[config.mk]
export PLATFORM = asap7
export DESIGN_NAME = uart_tx_sched_flat
export DESIGN_NICKNAME = d
export VERILOG_FILES = /design/src/rtl/uart_tx_sched_if.sv /design/src/rtl/uart_tx_sched.sv /design/src/flat_wrapper.sv
export SDC_FILE = /design/constraint.sdc
export NUM_CORES = 1
export LEC_CHECK = 0
export BUFFER_PORTS_ARGS = -buffer_cell BUFx2_ASAP7_75t_R
export CORE_MARGIN = 2
export CORE_UTILIZATION = 49
export CORNER = BC
export DETAILED_ROUTE_END_ITERATION = 7
export PLACE_DENSITY = 0.8
export SYNTH_ARGS = -nofsm -noshare
export SYNTH_HDL_FRONTEND = slang
export SYNTH_SLANG_ARGS = --single-unit
[constraint.sdc]
# times in ps, capacitances in fF
create_clock -name clk -period 190 [get_ports clk]
set_clock_uncertainty 5 [all_clocks]
set_input_delay 19 -clock clk [delete_from_list [all_inputs] [get_ports clk]]
set_output_delay 19 -clock clk [all_outputs]
set_load 0.5 [all_outputs]
[src/rtl/uart_tx_sched_if.sv]
// uart_tx_sched_if: per-requester byte valid/ready bundle between the byte
// producers (master) and the UART transmit scheduler (slave).
interface uart_tx_sched_if #(
    parameter int NUM_REQ = 4
);
    logic [NUM_REQ-1:0]   req_valid;
    logic [8*NUM_REQ-1:0] req_data;
    logic [NUM_REQ-1:0]   req_ready;

    modport master (output req_valid, output req_data, input req_ready);
    modport slave  (input req_valid, input req_data, output req_ready);
endinterface

[src/rtl/uart_tx_sched.sv]
// uart_tx_sched: round-robin scheduler sharing one 8N1 UART tx line between
// NUM_REQ byte sources. Define UART_TX_SCHED_PARITY_EN for an even-parity bit.
module uart_tx_sched #(
    parameter int NUM_REQ = 4,
    parameter int IDX_W   = 2
) (
    input  logic             clk,
    input  logic             rst,
    input  logic             tx_bd_en,
    uart_tx_sched_if.slave   req,
    output logic             tx,
    output logic             busy,
    output logic [IDX_W-1:0] grant_idx
);

`ifdef UART_TX_SCHED_PARITY_EN
    typedef enum logic [2:0] {IDLE, WAIT_START, DATA, PARITY, STOP} state_t;
`else
    typedef enum logic [2:0] {IDLE, WAIT_START, DATA, STOP} state_t;
`endif

    state_t           state, state_nxt;
    logic             tx_nxt;
    logic [7:0]       shreg, shreg_nxt;
    logic [2:0]       bit_cnt, bit_cnt_nxt;
    logic             data_done, data_done_nxt;
    logic [IDX_W-1:0] last, last_nxt;
    logic [IDX_W-1:0] grant_nxt;

    logic             win_found;
    logic [IDX_W-1:0] win_idx;
    logic [7:0]       win_byte;

    // Lowest index above `last` wins; otherwise wrap to the lowest index at or below it.
    always_comb begin
        // NOTE: every always_comb output gets a default first so no path leaves it unassigned and infers a latch.
        win_found = 1'b0;
        win_idx   = '0;
        win_byte  = '0;
        for (int i = NUM_REQ - 1; i >= 0; i--) begin
            if (req.req_valid[IDX_W'(i)] && (IDX_W'(i) <= last)) begin
                win_found = 1'b1;
                win_idx   = IDX_W'(i);
            end
        end
        for (int i = NUM_REQ - 1; i >= 0; i--) begin
            if (req.req_valid[IDX_W'(i)] && (IDX_W'(i) > last)) begin
                win_found = 1'b1;
                win_idx   = IDX_W'(i);
            end
        end
        for (int i = 0; i < NUM_REQ; i++) begin
            if (win_idx == IDX_W'(i)) win_byte = req.req_data[8*i +: 8];
        end
    end

    always_comb begin
        req.req_ready = '0;
        if (!rst && state == IDLE && win_found) req.req_ready[win_idx] = 1'b1;
    end

    assign busy = (state != IDLE);

    always_comb begin
        state_nxt     = state;
        tx_nxt        = tx;
        shreg_nxt     = shreg;
        bit_cnt_nxt   = bit_cnt;
        data_done_nxt = data_done;
        last_nxt      = last;
        grant_nxt     = grant_idx;
        case (state)
            IDLE: begin
                if (win_found) begin
                    shreg_nxt = win_byte;
                    last_nxt  = win_idx;
                    grant_nxt = win_idx;
                    state_nxt = WAIT_START;
                end
            end
            WAIT_START: begin
                if (tx_bd_en) begin
                    tx_nxt        = 1'b0;
                    bit_cnt_nxt   = '0;
                    data_done_nxt = 1'b0;
                    state_nxt     = DATA;
                end
            end
            DATA: begin
                if (tx_bd_en) begin
                    // data_done marks that bit 7 is already on the line.
                    if (data_done) begin
`ifdef UART_TX_SCHED_PARITY_EN
                        tx_nxt    = ^shreg;
                        state_nxt = PARITY;
`else
                        tx_nxt    = 1'b1;
                        state_nxt = STOP;
`endif
                    end else begin
                        tx_nxt        = shreg[bit_cnt];
                        bit_cnt_nxt   = bit_cnt + 3'd1;
                        data_done_nxt = (bit_cnt == 3'd7);
                    end
                end
            end
`ifdef UART_TX_SCHED_PARITY_EN
            PARITY: begin
                if (tx_bd_en) begin
                    tx_nxt    = 1'b1;
                    state_nxt = STOP;
                end
            end
`endif
            STOP: begin
                if (tx_bd_en) state_nxt = IDLE;
            end
            default: state_nxt = IDLE;
        endcase
    end

    // NOTE: sequential state uses non-blocking assignments so every flop samples pre-edge values.
    always_ff @(posedge clk) begin
        if (rst) begin
            state     <= IDLE;
            tx        <= 1'b1;
            shreg     <= '0;
            bit_cnt   <= '0;
            data_done <= 1'b0;
            last      <= IDX_W'(NUM_REQ - 1);
            grant_idx <= '0;
        end else begin
            state     <= state_nxt;
            tx        <= tx_nxt;
            shreg     <= shreg_nxt;
            bit_cnt   <= bit_cnt_nxt;
            data_done <= data_done_nxt;
            last      <= last_nxt;
            grant_idx <= grant_nxt;
        end
    end

endmodule

[src/flat_wrapper.sv]
// flat-port wrapper written by rule: the top's interface ports become plain ports
module uart_tx_sched_flat 
#(
    parameter int NUM_REQ = 4,
    parameter int IDX_W   = 2
)
  (clk, rst, tx_bd_en, tx, busy, grant_idx, req_req_valid, req_req_data, req_req_ready);
  uart_tx_sched_if #(.NUM_REQ(NUM_REQ)) req_i ();
  input  logic clk;
  input  logic rst;
  input  logic tx_bd_en;
  output logic tx;
  output logic busy;
  output logic [IDX_W-1:0] grant_idx;
  input wire logic [$bits(req_i.req_valid)-1:0] req_req_valid;
  input wire logic [$bits(req_i.req_data)-1:0] req_req_data;
  output wire logic [$bits(req_i.req_ready)-1:0] req_req_ready;
  assign req_i.req_valid = req_req_valid;
  assign req_i.req_data = req_req_data;
  assign req_req_ready = req_i.req_ready;
  uart_tx_sched #(.NUM_REQ(NUM_REQ), .IDX_W(IDX_W)) u_core (.clk(clk), .rst(rst), .tx_bd_en(tx_bd_en), .req(req_i), .tx(tx), .busy(busy), .grant_idx(grant_idx));
endmodule
[asap7_excerpts/config.mk]
# Excerpt of asap7/config.mk
# A value set with ?= is a default, which the design's own settings replace.
export DONT_USE_CELLS          = *x1p*_ASAP7* *xp*_ASAP7*
export DONT_USE_CELLS          += SDF* ICG*
export IO_PLACER_H             ?= M4
export IO_PLACER_V             ?= M5
export PLACE_DENSITY ?= 0.60
export MIN_ROUTING_LAYER       ?= M2
export MIN_CLK_ROUTING_LAYER   ?= M4
export MAX_ROUTING_LAYER       ?= M7
[asap7_excerpts/tech.lef]
# Excerpt of asap7/lef/asap7_tech_1x_201209.lef
LAYER M1
  TYPE ROUTING ;
  DIRECTION VERTICAL ;
  PITCH 0.036 ;
  WIDTH 0.018 ;
END M1
LAYER M2
  TYPE ROUTING ;
  DIRECTION HORIZONTAL ;
  WIDTH 0.018 ;
  PITCH 0.045 0.036 ;
END M2
LAYER M3
  TYPE ROUTING ;
  DIRECTION VERTICAL ;
  PITCH 0.036 ;
  WIDTH 0.018 ;
END M3
LAYER M4
  TYPE ROUTING ;
  DIRECTION HORIZONTAL ;
  PITCH 0.048 ;
  WIDTH 0.024 ;
END M4
LAYER M5
  TYPE ROUTING ;
  DIRECTION VERTICAL ;
  PITCH 0.048 ;
  WIDTH 0.024 ;
END M5
LAYER M6
  TYPE ROUTING ;
  DIRECTION HORIZONTAL ;
  PITCH 0.064 ;
  WIDTH 0.032 ;
END M6
LAYER M7
  TYPE ROUTING ;
  DIRECTION VERTICAL ;
  PITCH 0.064 ;
  WIDTH 0.032 ;
  TYPE ROUTING ;
  DIRECTION VERTICAL ;
END M7
# Excerpt of asap7/lef/asap7sc7p5t_28_R_1x_220121a.lef
SITE asap7sc7p5t
  CLASS CORE ;
  SIZE 0.054 BY 0.270 ;
END asap7sc7p5t
[asap7_excerpts/setRC.tcl]
# Excerpt of asap7/setRC.tcl
# Resistance in kohm and capacitance in fF, per um of wire. Final timing uses extracted values instead.
set_layer_rc -layer M2 -resistance 4.62311E-02 -capacitance 1.84542E-01
set_layer_rc -layer M3 -resistance 3.63251E-02 -capacitance 1.53955E-01
set_layer_rc -layer M4 -resistance 2.03083E-02 -capacitance 1.89434E-01
set_layer_rc -layer M5 -resistance 1.93005E-02 -capacitance 1.71593E-01
set_layer_rc -layer M6 -resistance 1.18619E-02 -capacitance 1.76146E-01
set_layer_rc -layer M7 -resistance 1.25311E-02 -capacitance 1.47030E-01
set_wire_rc -signal -resistance 3.23151E-02 -capacitance 1.73323E-01
set_wire_rc -clock -resistance 5.13971E-02 -capacitance 1.44549E-01
[asap7_excerpts/cells.lib]
/* Parts of the Liberty data used for synthesis and timing (excerpt, values as in the source). It
   holds, for a selection of cell families, the type with the most total area after synthesis of the
   first run. It also covers part of the worst setup path after layout of the first run. Some of
   that path's arcs have their delay table, with only the index points near the path's slews and
   loads. Units and nominal conditions, the same in each file, are given once. Everything else is
   left out. */
/* asap7/lib/NLDM/asap7sc7p5t_AO_RVT_FF_nldm_211120.lib.gz */
library (asap7sc7p5t_AO_RVT_FF_nldm_211120) {
  delay_model : table_lookup;
  capacitive_load_unit (1,ff);
  leakage_power_unit : "1pW";
  time_unit : "1ps";
  voltage_unit : "1V";
  nom_temperature : 0;
  nom_voltage : 0.77;
  operating_conditions (PVT_0P77V_0C) {
    process : 1;
    temperature : 0;
    voltage : 0.77;
  }
  cell (AO21x1_ASAP7_75t_R) {
    area : 0.08748;
    leakage_power () {
      value : 82.0151;
    }
    pin (Y) {
      direction : output;
      function : "(A1 * A2) + (B)";
    }
    pin (A1) {
      direction : input;
      capacitance : 0.620008;
    }
    pin (A2) {
      direction : input;
      capacitance : 0.634173;
    }
    pin (B) {
      direction : input;
      capacitance : 0.634463;
    }
  }
}
/* asap7/lib/NLDM/asap7sc7p5t_INVBUF_RVT_FF_nldm_220122.lib.gz */
library (asap7sc7p5t_INVBUF_RVT_FF_nldm_211120) {
  lu_table_template (delay_template_7x7_x1) {
    variable_1 : input_net_transition;
    variable_2 : total_output_net_capacitance;
  }
  cell (INVx2_ASAP7_75t_R) {
    area : 0.05832;
    pin (Y) {
      direction : output;
      function : "!A";
      timing () {
        related_pin : "A";
        timing_sense : negative_unate;
        timing_type : combinational;
        cell_rise (delay_template_7x7_x1) {
          index_1 ("5, 10, 20");
          index_2 ("1.44, 2.88, 5.76");
          values ( \
            "4.89116, 6.83512, 10.7036", \
            "6.27745, 8.52927, 12.3304", \
            "8.25895, 11.2629, 15.8389" \
          );
        }
      }
    }
    pin (A) {
      direction : input;
      capacitance : 1.32045;
    }
  }
}
/* asap7/lib/NLDM/asap7sc7p5t_OA_RVT_FF_nldm_211120.lib.gz */
library (asap7sc7p5t_OA_RVT_FF_nldm_211120) {
  lu_table_template (delay_template_7x7_x1) {
    variable_1 : input_net_transition;
    variable_2 : total_output_net_capacitance;
  }
  cell (OA211x2_ASAP7_75t_R) {
    area : 0.11664;
    leakage_power () {
      value : 109.87;
    }
    pin (Y) {
      direction : output;
      function : "(A1 * B * C) + (A2 * B * C)";
    }
    pin (A1) {
      direction : input;
      capacitance : 0.541166;
    }
    pin (A2) {
      direction : input;
      capacitance : 0.570419;
    }
    pin (B) {
      direction : input;
      capacitance : 0.437017;
    }
    pin (C) {
      direction : input;
      capacitance : 0.447261;
    }
  }
  cell (OA21x2_ASAP7_75t_R) {
    area : 0.10206;
    pin (Y) {
      direction : output;
      function : "(A1 * B) + (A2 * B)";
      timing () {
        related_pin : "A2";
        timing_sense : positive_unate;
        timing_type : combinational;
        cell_fall (delay_template_7x7_x1) {
          index_1 ("10, 20, 40");
          index_2 ("1.44, 2.88");
          values ( \
            "18.2879, 20.7219", \
            "21.2878, 23.7336", \
            "25.9783, 28.526" \
          );
        }
      }
    }
    pin (A1) {
      direction : input;
      capacitance : 0.618357;
    }
    pin (A2) {
      direction : input;
      capacitance : 0.64849;
    }
    pin (B) {
      direction : input;
      capacitance : 0.636321;
    }
  }
}
/* asap7/lib/NLDM/asap7sc7p5t_SIMPLE_RVT_FF_nldm_211120.lib.gz */
library (asap7sc7p5t_SIMPLE_RVT_FF_nldm_250407) {
  lu_table_template (delay_template_7x7) {
    variable_1 : input_net_transition;
    variable_2 : total_output_net_capacitance;
  }
  cell (AND2x4_ASAP7_75t_R) {
    area : 0.1458;
    pin (Y) {
      direction : output;
      function : "(A * B)";
      timing () {
        related_pin : "A";
        timing_sense : positive_unate;
        timing_type : combinational;
        cell_fall (delay_template_7x7) {
          index_1 ("10, 20, 40");
          index_2 ("5.76, 11.52");
          values ( \
            "18.202, 22.021", \
            "21.5035, 25.3264", \
            "26.717, 30.6194" \
          );
        }
      }
    }
    pin (A) {
      direction : input;
      capacitance : 1.12829;
    }
    pin (B) {
      direction : input;
      capacitance : 1.0873;
    }
  }
  cell (OR3x1_ASAP7_75t_R) {
    area : 0.08748;
    pin (Y) {
      direction : output;
      function : "(A) + (B) + (C)";
      timing () {
        related_pin : "B";
        timing_sense : positive_unate;
        timing_type : combinational;
        cell_fall (delay_template_7x7) {
          index_1 ("10, 20, 40");
          index_2 ("0.72, 1.44");
          values ( \
            "20.2748, 22.8326", \
            "22.4748, 25.0305", \
            "25.9875, 28.6273" \
          );
        }
      }
    }
    pin (A) {
      direction : input;
      capacitance : 0.653695;
    }
    pin (B) {
      direction : input;
      capacitance : 0.613187;
    }
    pin (C) {
      direction : input;
      capacitance : 0.646268;
    }
  }
}
/* asap7/lib/NLDM/asap7sc7p5t_SEQ_RVT_FF_nldm_220123.lib */
library (asap7sc7p5t_SEQ_RVT_FF_nldm_220123) {
  lu_table_template (delay_template_7x7) {
    variable_1 : input_net_transition;
    variable_2 : total_output_net_capacitance;
  }
  cell (DFFHQNx1_ASAP7_75t_R) {
    area : 0.2916;
    leakage_power () {
      value : 150.698;
    }
    pin (QN) {
      direction : output;
      function : "IQN";
      timing () {
        related_pin : "CLK";
        timing_sense : non_unate;
        timing_type : rising_edge;
        cell_fall (delay_template_7x7) {
          index_1 ("20, 40, 80");
          index_2 ("1.44, 2.88");
          values ( \
            "40.0331, 45.8049", \
            "43.9543, 49.7248", \
            "49.1282, 54.8955" \
          );
        }
      }
    }
    pin (CLK) {
      direction : input;
      capacitance : 0.52201;
    }
    pin (D) {
      direction : input;
      capacitance : 0.62135;
    }
    ff (IQN,IQNN) {
      clocked_on : "CLK";
      next_state : "!D";
    }
  }
}
==> The excerpt's cells in the synthesized netlist of the first run <==
{ "synth_cells_by_type": {"columns": ["cell_type", "n", "total_area_um2"], "rows": [
  ["DFFHQNx1", 18, 5.249],
  ["OA211x2", 18, 2.100],
  ["AO21x1", 14, 1.225],
  ["OA21x2", 4, 0.408],
  ["AND2x4", 2, 0.292],
  ["OR3x1", 3, 0.262],
  ["INVx2", 3, 0.175],
  ["types not in the excerpt (19)", 61, 5.686],
  ["all cells", 123, 15.396]
]} }

==> Cell delays on the worst setup path of the routed design of the first run <==
With extracted wires. A load is pins plus wire; the timer also models wire resistance, so a delay can differ from the table's value at that load.
{ "layout_launch": {"kind": "flip-flop to output port", "launch_clock_arrival_ps": 33.2} }
{ "layout_path_arcs": {"columns": ["cell_type", "arc", "edge_in_out", "input_wire_delay_ps", "input_transition_ps", "load_cap_fF", "cell_delay_ps"], "rows": [
  ["DFFHQNx1", "CLK -> QN", "rise -> fall", 0.0, 23.3, 1.89, 42.4],
  ["AND2x4", "A -> Y", "fall -> fall", 0.1, 20.1, 7.44, 22.1],
  ["OA21x2", "A2 -> Y", "fall -> fall", 0.7, 14.0, 2.08, 20.5],
  ["OR3x1", "B -> Y", "fall -> fall", 0.3, 10.1, 1.35, 22.5],
  ["INVx2", "A -> Y", "fall -> rise", 0.0, 11.9, 0.62, 5.3],
  ["BUFx2", "A -> Y", "rise -> rise", 0.0, 5.4, 0.77, 11.9]
]} }
{ "layout_capture": {"t_arrival_ps": 159.1, "required_time_ps": 166.0, "slack_ps": 6.9} }

==> metrics, run 1 <==
register area=5.26 µm²; share of cells above drive strength 1=50.7%; post-synthesis sequential area ratio=about a third; root buf cell=BUFx2; gr usage total=4.00%; setup TNS=0 ps; Power, Total=0.000351 W; Cell Area, Synth=15.4 µm²; Multi-input gate area=8.46 µm²; DPL Wire Length=242 µm; top_reg_cell synth=DFFHQNx1; Via density=5.99; final instance area=18.3 µm²; placed cell area=17.5 µm²; Clk Latency, worst-skew pair=33 ps; hold depth=3; CP peak stage delay=between 40 and 50 ps; Clock transition at path regs=23 ps; number of buffers created by CTS=3; Die Area=92.3 µm²; M3 usage=7.54%; final hold violations=0; Syn Area/Cell=0.125 µm²; peak supply drop=9.71 mV; pre-CTS setup slack=24.2 ps; Lkg Pwr=11.1 nW; Die H=9.61 µm; crit path max fanout=10; relative slew slack=82.8%; Synth Instances=123; CTS tree=built; vias=around 1100; flop2flop setup slack=21 ps; Slew Limit Fails=0; type of element capturing the critical path=output port; synth cell count leaders=18 x DFFHQNx1, 18 x OA211x2, 14 x AO21x1; initial cell density of the core=51.8%; Tcrit/Tclk final=96.4%; CORE AREA=29.7 µm²; Yosys cell types=26; drt initial violations=31; Die W=9.61 µm; Port Buffers=25; final setup fails=0; total gr overflow=0; WHS Endpoint=u_core.bit_cnt[0]; crit path launch type=flip-flop; Critical Path AT=159 ps; placer congestion estimate=0.514; synthesized flop and latch total=18; critical path's slowest cell=DFFHQNx1; clk buf depth=2; Post-layout nets=between 150 and 200; first-pass GRT wire length=between 400 and 500 µm; Pre-Repair DR Iteration Count=2; CP cell instances=AND2x4 > OA21x2 > OR3x1 > INVx2 > BUFx2; Hold WC Path Type=in -> reg; dpl cells=181; Period minus WS final=~180 ps; crit path kind=reg -> out; share of the synthesized area in the top cell type=34.1%; Routed WL=290 µm; number of cell rows=20; Yosys warning total=1; Avg WL per Cell=1.53 µm; Peak Freq=around 5.5 GHz; largest net degree at the start of global routing=17; max-cap viol count=0; run status=complete, no violations; busiest grt layer=M3; H-Tree Depth=1; Worst-Margin Slew=55.0 ps; RSZ-0062 raised after global routing=no; WP buf/inv=2; Post-DRT Antenna Nets=0; M4 Resource Use GR=3.24%; Crit Reg-Reg Startpoint=u_core.state[1]; DRC violations left=0; critical path's top delay family=simple AND/OR/NAND/NOR gates; Fillers=approximately 160; worst setup margin=6.88 ps; Top-Level Pins=47; Crit path depth=5; cell taking the most area after synthesis=DFFHQNx1; cell count of the worst reg-to-reg path=6; M2 Use GR=6.87%; CTS Sinks=18; FFs w/ async S/R, synth=0%; power per cell area=19200 nW/µm²; area grow syn2layout=18.8%; antenna cell count=0; vias in the first global route=1083; required time of the worst setup path=166 ps; worst min-delay path startpoint=rst; FF-to-FF End=u_core.shreg[6]; top post-synthesis cells by area=DFFHQNx1 34%, OA211x2 14%, AO21x1 8.0%, NAND2x1 6.8%, BUFx6f 3.8%; Non-Filler Instances=190
logic make-up (layout without fill, tap and decap cells):
group / count (synthesis) / count (layout) / share of synthesized area, %
AO/OA/AOI/OAI: 45 / 45 / 33.1
buffers and inverters: 23 / 48 / 10.7
flip-flops: 18 / 18 / 34.1
other: 1 / 3 / 0.284
AND/OR/NAND/NOR: 36 / 36 / 21.8
worst reg2reg max path: cells and delay by family (launching register included):
kind,cells,stage delay (ps)
compound gates,2,33
buf+inv,2,41
flops,1,49
simple gates,2,35
sequential cells by signal, summed over array words and instances, names as in the netlist:
name              count
u_core.shreg          8
u_core.data_done      1
u_core.last           2
u_core.state          2
u_core.tx             1
u_core.bit_cnt        3
u_core.grant_idx      1
power breakdown:
part / switching [W] / internal [W]
clock network: 0.0000456 / 0.0000341
registers: 0.00000989 / 0.000162
logic: 0.0000434 / 0.0000564
total: 0.0000989 / 0.000252
how the worst max path moves through the flow:
stage                                from               end  slack, ps
after floorplan           u_core.state[0]  req_req_ready[0]         44
after global placement    u_core.state[0]   u_core.shreg[6]         27
after detailed placement  u_core.state[0]   u_core.shreg[6]         24
after CTS                 u_core.state[1]  req_req_ready[0]        0.6
after global routing       u_core.last[1]  req_req_ready[0]        0.4
final                      u_core.last[1]  req_req_ready[0]          7
stage by stage:
| step | util [%] | hold WS (ps) |
|---|---|---|
| after floorplan | - | 21.4 |
| after global placement | 58.9 | 31.1 |
| after detailed placement | 58.9 | 31.2 |
| after CTS | 60.3 | 3.85 |
| after global routing | 61.5 | 4.48 |
| final | 61.5 | 5.00 |
layout by cell type, fill, tap and decap left out:
cell type  Yosys  layout
BUFx2          5      29
OAI21x1        2       2
BUFx4f         0       1
BUFx3          1       5
NOR2x1         3       3
AO221x1        1       1
AOI211x1       1       1
OA211x2       18      18
OR3x1          3       3
DFFHQNx2       0       1
DFFHQNx1      18      17
OA221x2        2       2
AND2x2         4       4
AND3x1         3       3
INVx2          3       3
AND3x2         2       2
AND2x4         2       2
AND4x2         1       1
TIELOx1        1       3
AO21x1        14      14
INVx1         10      10
OR2x2          4       4
AOI21x1        3       3
AND4x1         1       1
NAND2x1       12      12
OA21x2         4       4
OR4x1          1       1
final cells by class:
cell class,instances,share of cell area [%]
Multi-Input combinational cell,81,46.2
Timing Repair Buffer,31,12.7
Tie cell,3,0.717
Sequential cell,18,28.8
Clock buffer,4,1.83
Inverter,13,3.35
Tap cell,40,6.37
layer usage:
metal  wire, µm  share of wire [%]
M2           96                 33
M3          130                 45
M4           45                 16
M5           17                5.9
M6            0                  0
M7            0                  0
repair_timing:
item                                    4_1_cts  5_1_grt
hold buffers                                  1        0
gates resized for setup                       1        0
setup buffers                                 0        4
endpoints found under the hold margin         4        0
endpoints found under the setup margin        1        1
No activity file was read; power rests on OpenSTA's default activity.
==> run 2: changes to the inputs <==
ABC_AREA = 1   (was unset)
CORE_UTILIZATION = 40   (was 49)
PLACE_DENSITY = 0.68   (was 0.8)
==> metrics, run 2 <==
run status=complete, no violations; final setup fails=0; Peak Freq=about 5.5 GHz; initial cell density of the core=42.6%; synth cell count leaders=25 x AOI21x1, 18 x DFFHQNx1, 16 x NAND2x1; FFs w/ async S/R, synth=0%; CTS tree=built; Routed WL=a little over 300 µm; cell count of the worst reg-to-reg path=7; Yosys cell types=21; Post-layout nets=216; DPL Wire Length=242 µm; setup TNS=0 ps; top post-synthesis cells by area=DFFHQNx1 33%, AOI21x1 19%, NAND2x1 8.9%, OAI21x1 7.4%, AO21x1 6.7%; Post-DRT Antenna Nets=0; Yosys warning total=1; Die W=10.3 µm; Cell Area, Synth=15.7 µm²; Hold Slack=~3.1 ps; peak supply drop=4.63 mV; crit path max fanout=6; Switching Fraction=32.7%; drt initial violations=19; gr usage total=3.80%; Die H=slightly above 10 µm; crit path kind=reg -> out; Top-Level Pins=47; Hold WC Path Type=in -> reg; Worst-Margin Slew=48.9 ps; first-pass GRT wire length=around 530 µm; share of the synthesized area in the top cell type=33.4%; Tcrit/Tclk final=95.6%; flop2flop setup slack=around 14 ps; required time of the worst setup path=166 ps; total gr overflow=0; number of buffers created by CTS=3; most common cell after layout, fill and taps aside=BUFx2; cell taking the most area after synthesis=DFFHQNx1; synthesized flop and latch total=18; Final Util=55.9%; Pre-Repair DR Iteration Count=2; antenna cell count=0; power per cell area=18300 nW/µm²; Gate power share=32.5%; P_int=0.000254 W; largest net degree at the start of global routing=17; Syn Area/Cell=0.125 µm²; post-synthesis sequential area ratio=33.4%; share of cells above drive strength 1=38.1%; placer congestion estimate=0.467; Most flops, register=u_core.shreg; top_reg_cell synth=DFFHQNx1; clk buf depth=2; Port Buffers=25; area grow syn2layout=31.3%; biggest regs=u_core.shreg (8), u_core.bit_cnt (3); H-Tree Depth=1; Slew Limit Fails=0; Period minus WS final=approximately 180 ps; max-cap viol count=0; number of cell rows=22; most frequent cells in the layout=44 x BUFx2, 25 x AOI21x1, 17 x DFFHQNx1, 15 x NAND2x1, 13 x INVx1; RSZ-0062 raised after global routing=no; Flop pwr share=45.8%; Lkg Pwr=about 11 nW; Via density=5.30; type of element capturing the critical path=output port; DRC violations left=0; final hold violations=0; Synth Instances=126; root buf cell=BUFx2; Critical Path AT=158 ps; hold depth=3; vias in the first global route=1219; Clock transition at path regs=24 ps; top-count cell post-synth=AOI21x1; max FFs per register=8; Avg WL per Cell=between 1 and 1.5 µm; crit path launch type=flip-flop; switching power=approximately 0.00012 W; Die Area=105 µm²; CTS Sinks=18; relative slew slack=a little over four fifths; Clk Latency, worst-skew pair=34 ps; CORE AREA=approximately 37 µm²; clock power share=21.7%; vias=1167
==> run 2: worst paths after layout <==
kind | startpoint | endpoint
worst max-delay path | u_core.state[1] | req_req_ready[1]
worst min-delay path | rst | u_core.last[1]
worst max register to register | u_core.state[1] | u_core.shreg[2]
worst min register to register | u_core.last[1] | u_core.last[1]
==> run 2: stage by stage <==
step                worst slack (ps)  total power (W)  cells  area [µm²]
global route                    1.75         0.000392    220        20.6
finish                          8.27         0.000377    220        20.6
global placement                19.2         0.000279    194        18.5
floorplan                       25.5         0.000265    128        15.8
detailed placement              19.0         0.000280    194        18.5
CTS                             1.39         0.000375    218        20.4
==> run 2: cell families (layout without fill, tap and decap cells) <==
family / count (synthesis) / in the layout / share of synthesized area, %
compound gates: 51 / 51 / 36.2
xor+xnor: 1 / 1 / 1.02
buf+inv: 21 / 69 / 9.01
flops: 18 / 18 / 33.4
other cells: 1 / 3 / 0.279
simple gates: 34 / 34 / 20.1
==> run 2: power groups by stage <==
| stage | logic [W] | clock network [W] | registers [W] |
|---|---|---|---|
| 2_1_floorplan | 0.0000874 | 0 | 0.000177 |
| 3_3_place_gp | 0.000100 | 0 | 0.000179 |
| 5_1_grt | 0.000130 | 0.0000882 | 0.000174 |
| 6_report | 0.000123 | 0.0000819 | 0.000173 |
| 4_1_cts | 0.000119 | 0.0000832 | 0.000173 |
| 3_5_place_dp | 0.000102 | 0 | 0.000179 |
==> run 2: final cells by class <==
class | instances | area [µm²]
clock buffer | 4 | 0.335
fill | 225 | 16.3
inverter | 15 | 0.714
multi-input combinational | 86 | 9.05
sequential | 18 | 5.26
tap | 44 | 1.28
tie | 3 | 0.131
timing repair buffer | 50 | 3.83
==> run 2: worst max-delay path, stage by stage (launching register included) <==
cell and delay, ps:
DFFHQNx2 50, NAND2x2 12, AOI21x1 20, NAND2x2 17, NOR2x2 9, BUFx2 15
==> run 2: what timing repair did <==
item / 4_1_cts / 5_1_grt
pin swaps: 1 / 0
hold buffers: 16 / 0
cloned: 0 / 0
gates resized for setup: 2 / 0
endpoints found under the hold margin: 8 / 0
setup endpoints to repair: 2 / 1
setup buffers: 4 / 2
==> run 2: layer usage <==
layer  vias to the layer above  GRT usage [%]  part of all wire (%)  wire length [µm]
M2                         597           6.98                    37               112
M5                           0           1.87                   6.3                19
M7                           -              0                     0                 0
M1                         507              -                     -                 -
M6                           0              0                     0                 0
M4                          21           1.97                   7.2                22
M3                          42           7.70                    49               150
==> run 3: changes to the inputs <==
PLACE_DENSITY = 0.72   (was 0.68)
==> metrics, run 3 (synthesized netlist as in run 2, its figures left out) <==
share of cells above drive strength 1=37.1%; worst min-delay path startpoint=rst; number of buffers created by CTS=3; Avg WL per Cell=~1.3 µm; most frequent cells in the layout=44 x BUFx2, 25 x AOI21x1, 17 x DFFHQNx1, 16 x NAND2x1, 13 x INVx1; vias=between 1000 and 1500; antenna cell count=0; Peak Freq=5.56 GHz; drt initial violations=17; Post-layout nets=215; CTS Sinks=18; type of element capturing the critical path=output port; critical path's slowest cell=DFFHQNx1; peak supply drop=around 4.6 mV; CTS tree=built; Lkg Pwr=11.0 nW; Routed WL=between 200 and 300 µm; Hold WC Path Type=in -> reg; Critical Path AT=between 150 and 200 ps; relative slew slack=around 87%; Via density=5.39; run status=complete, no violations; worst setup margin=10.2 ps; Tcrit/Tclk final=94.6%; crit path kind=reg -> out; Die Area=105 µm²; Fillers=219; max FFs per register=8; CORE AREA=36.9 µm²; Pre-Repair DR Iteration Count=2; Slew Limit Fails=0; DPL Wire Length=237 µm; Non-Filler Instances=219; Flop pwr share=46.3%; clk buf depth=2; max-cap viol count=0; setup TNS=0 ps; number of cell rows=22; most common cell after layout, fill and taps aside=BUFx2; Crit Reg-Reg Startpoint=u_core.state[1]; power per cell area=18200 nW/µm²; gr usage total=3.45%; vias in the first global route=1197; CP cell instances=AOI21x1 > NOR2x2 > INVx3 > AND3x1 > BUFx2; final setup fails=0; crit path from=u_core.last[0]; Clk Latency, worst-skew pair=33 ps; Post-DRT Antenna Nets=0; crit path launch type=flip-flop; Die W=between 10 and 15 µm; final hold violations=0; Die H=10.3 µm; Period minus WS final=180 ps; area grow syn2layout=30.1%; CP peak stage delay=between 40 and 50 ps; root buf cell=BUFx2; final instance area=20.4 µm²; biggest regs=u_core.shreg (8), u_core.bit_cnt (3); pre-CTS setup slack=18.4 ps; switching power=0.000121 W; Clock transition at path regs=23 ps; initial cell density of the core=42.6%; P_int=0.000252 W; first-pass GRT wire length=roughly 490 µm; DRC violations left=0; Port Buffers=25; Worst-Margin Slew=41.7 ps; total gr overflow=0; placed cell area=18.5 µm²; largest net degree at the start of global routing=17; placer congestion estimate=around 0.47; Most flops, register=u_core.shreg; Top-Level Pins=47; Gate power share=around a third; required time of the worst setup path=~170 ps; Switching Fraction=32.4%; H-Tree Depth=1; crit path max fanout=9; RSZ-0062 raised after global routing=no; dpl cells=between 150 and 200; clock power share=21.4%
run 3: path summary, 6_finish.rpt:
check	cells past startpoint	end	slack (ps)
min reg2reg	1	u_core.data_done	41
max	5	req_req_ready[0]	10
max reg2reg	7	u_core.shreg[2]	21
min	3	u_core.last[1]	3
run 3: stage by stage:
stage | total power (W) | hold slack (ps) | utilization [%]
2_1_floorplan | 0.000265 | 18.3 | -
3_3_place_gp | 0.000278 | 31.3 | 50.0
3_5_place_dp | 0.000280 | 31.6 | 50.0
4_1_cts | 0.000373 | 2.43 | 55.1
5_1_grt | 0.000386 | 4.50 | 55.4
6_report | 0.000373 | 2.78 | 55.4
run 3: what timing repair did:
item | 4_1_cts | 5_1_grt
pin swaps | 1 | 0
setup buffers | 4 | 1
hold buffers | 16 | 0
endpoints found under the hold margin | 8 | 0
endpoints found under the setup margin | 2 | 1
gates resized for setup | 1 | 1
run 3: routing by layer:
metal / share of wire (%) / vias up / GRT usage [%] / wire length [µm]
M1: - / 505 / - / -
M2: 36 / 605 / 6.63 / 103
M3: 46 / 49 / 6.50 / 130
M4: 9.5 / 21 / 1.93 / 27
M5: 7.7 / 0 / 1.87 / 22
M6: 0 / 0 / 0 / 0
M7: 0 / - / 0 / 0
run 3: layout make-up:
cell class	instances	area, µm²	share of cell area (%)
multi-input cells	86	9.00	44.0
inverters	15	0.729	3.57
tie cells	3	0.131	0.642
flip-flops and latches	18	5.26	25.8
clock buffers	4	0.335	1.64
well taps	44	1.28	6.28
repair buffers	49	3.69	18.1
run 3: power by group through the flow:
stage / Combinational [W] / Sequential [W] / Clock, W
after detailed placement: 0.000101 / 0.000179 / 0
final: 0.000121 / 0.000172 / 0.0000797
after floorplan: 0.0000874 / 0.000177 / 0
after global routing: 0.000127 / 0.000173 / 0.0000847
after CTS: 0.000120 / 0.000173 / 0.0000800
after global placement: 0.0000998 / 0.000179 / 0
run 3: critical path: cells and delay by family (launching register included):
family / cells / cell delay [ps]
buf+inv: 2 / 29
compound gates: 1 / 15
flops: 1 / 43
simple gates: 2 / 34
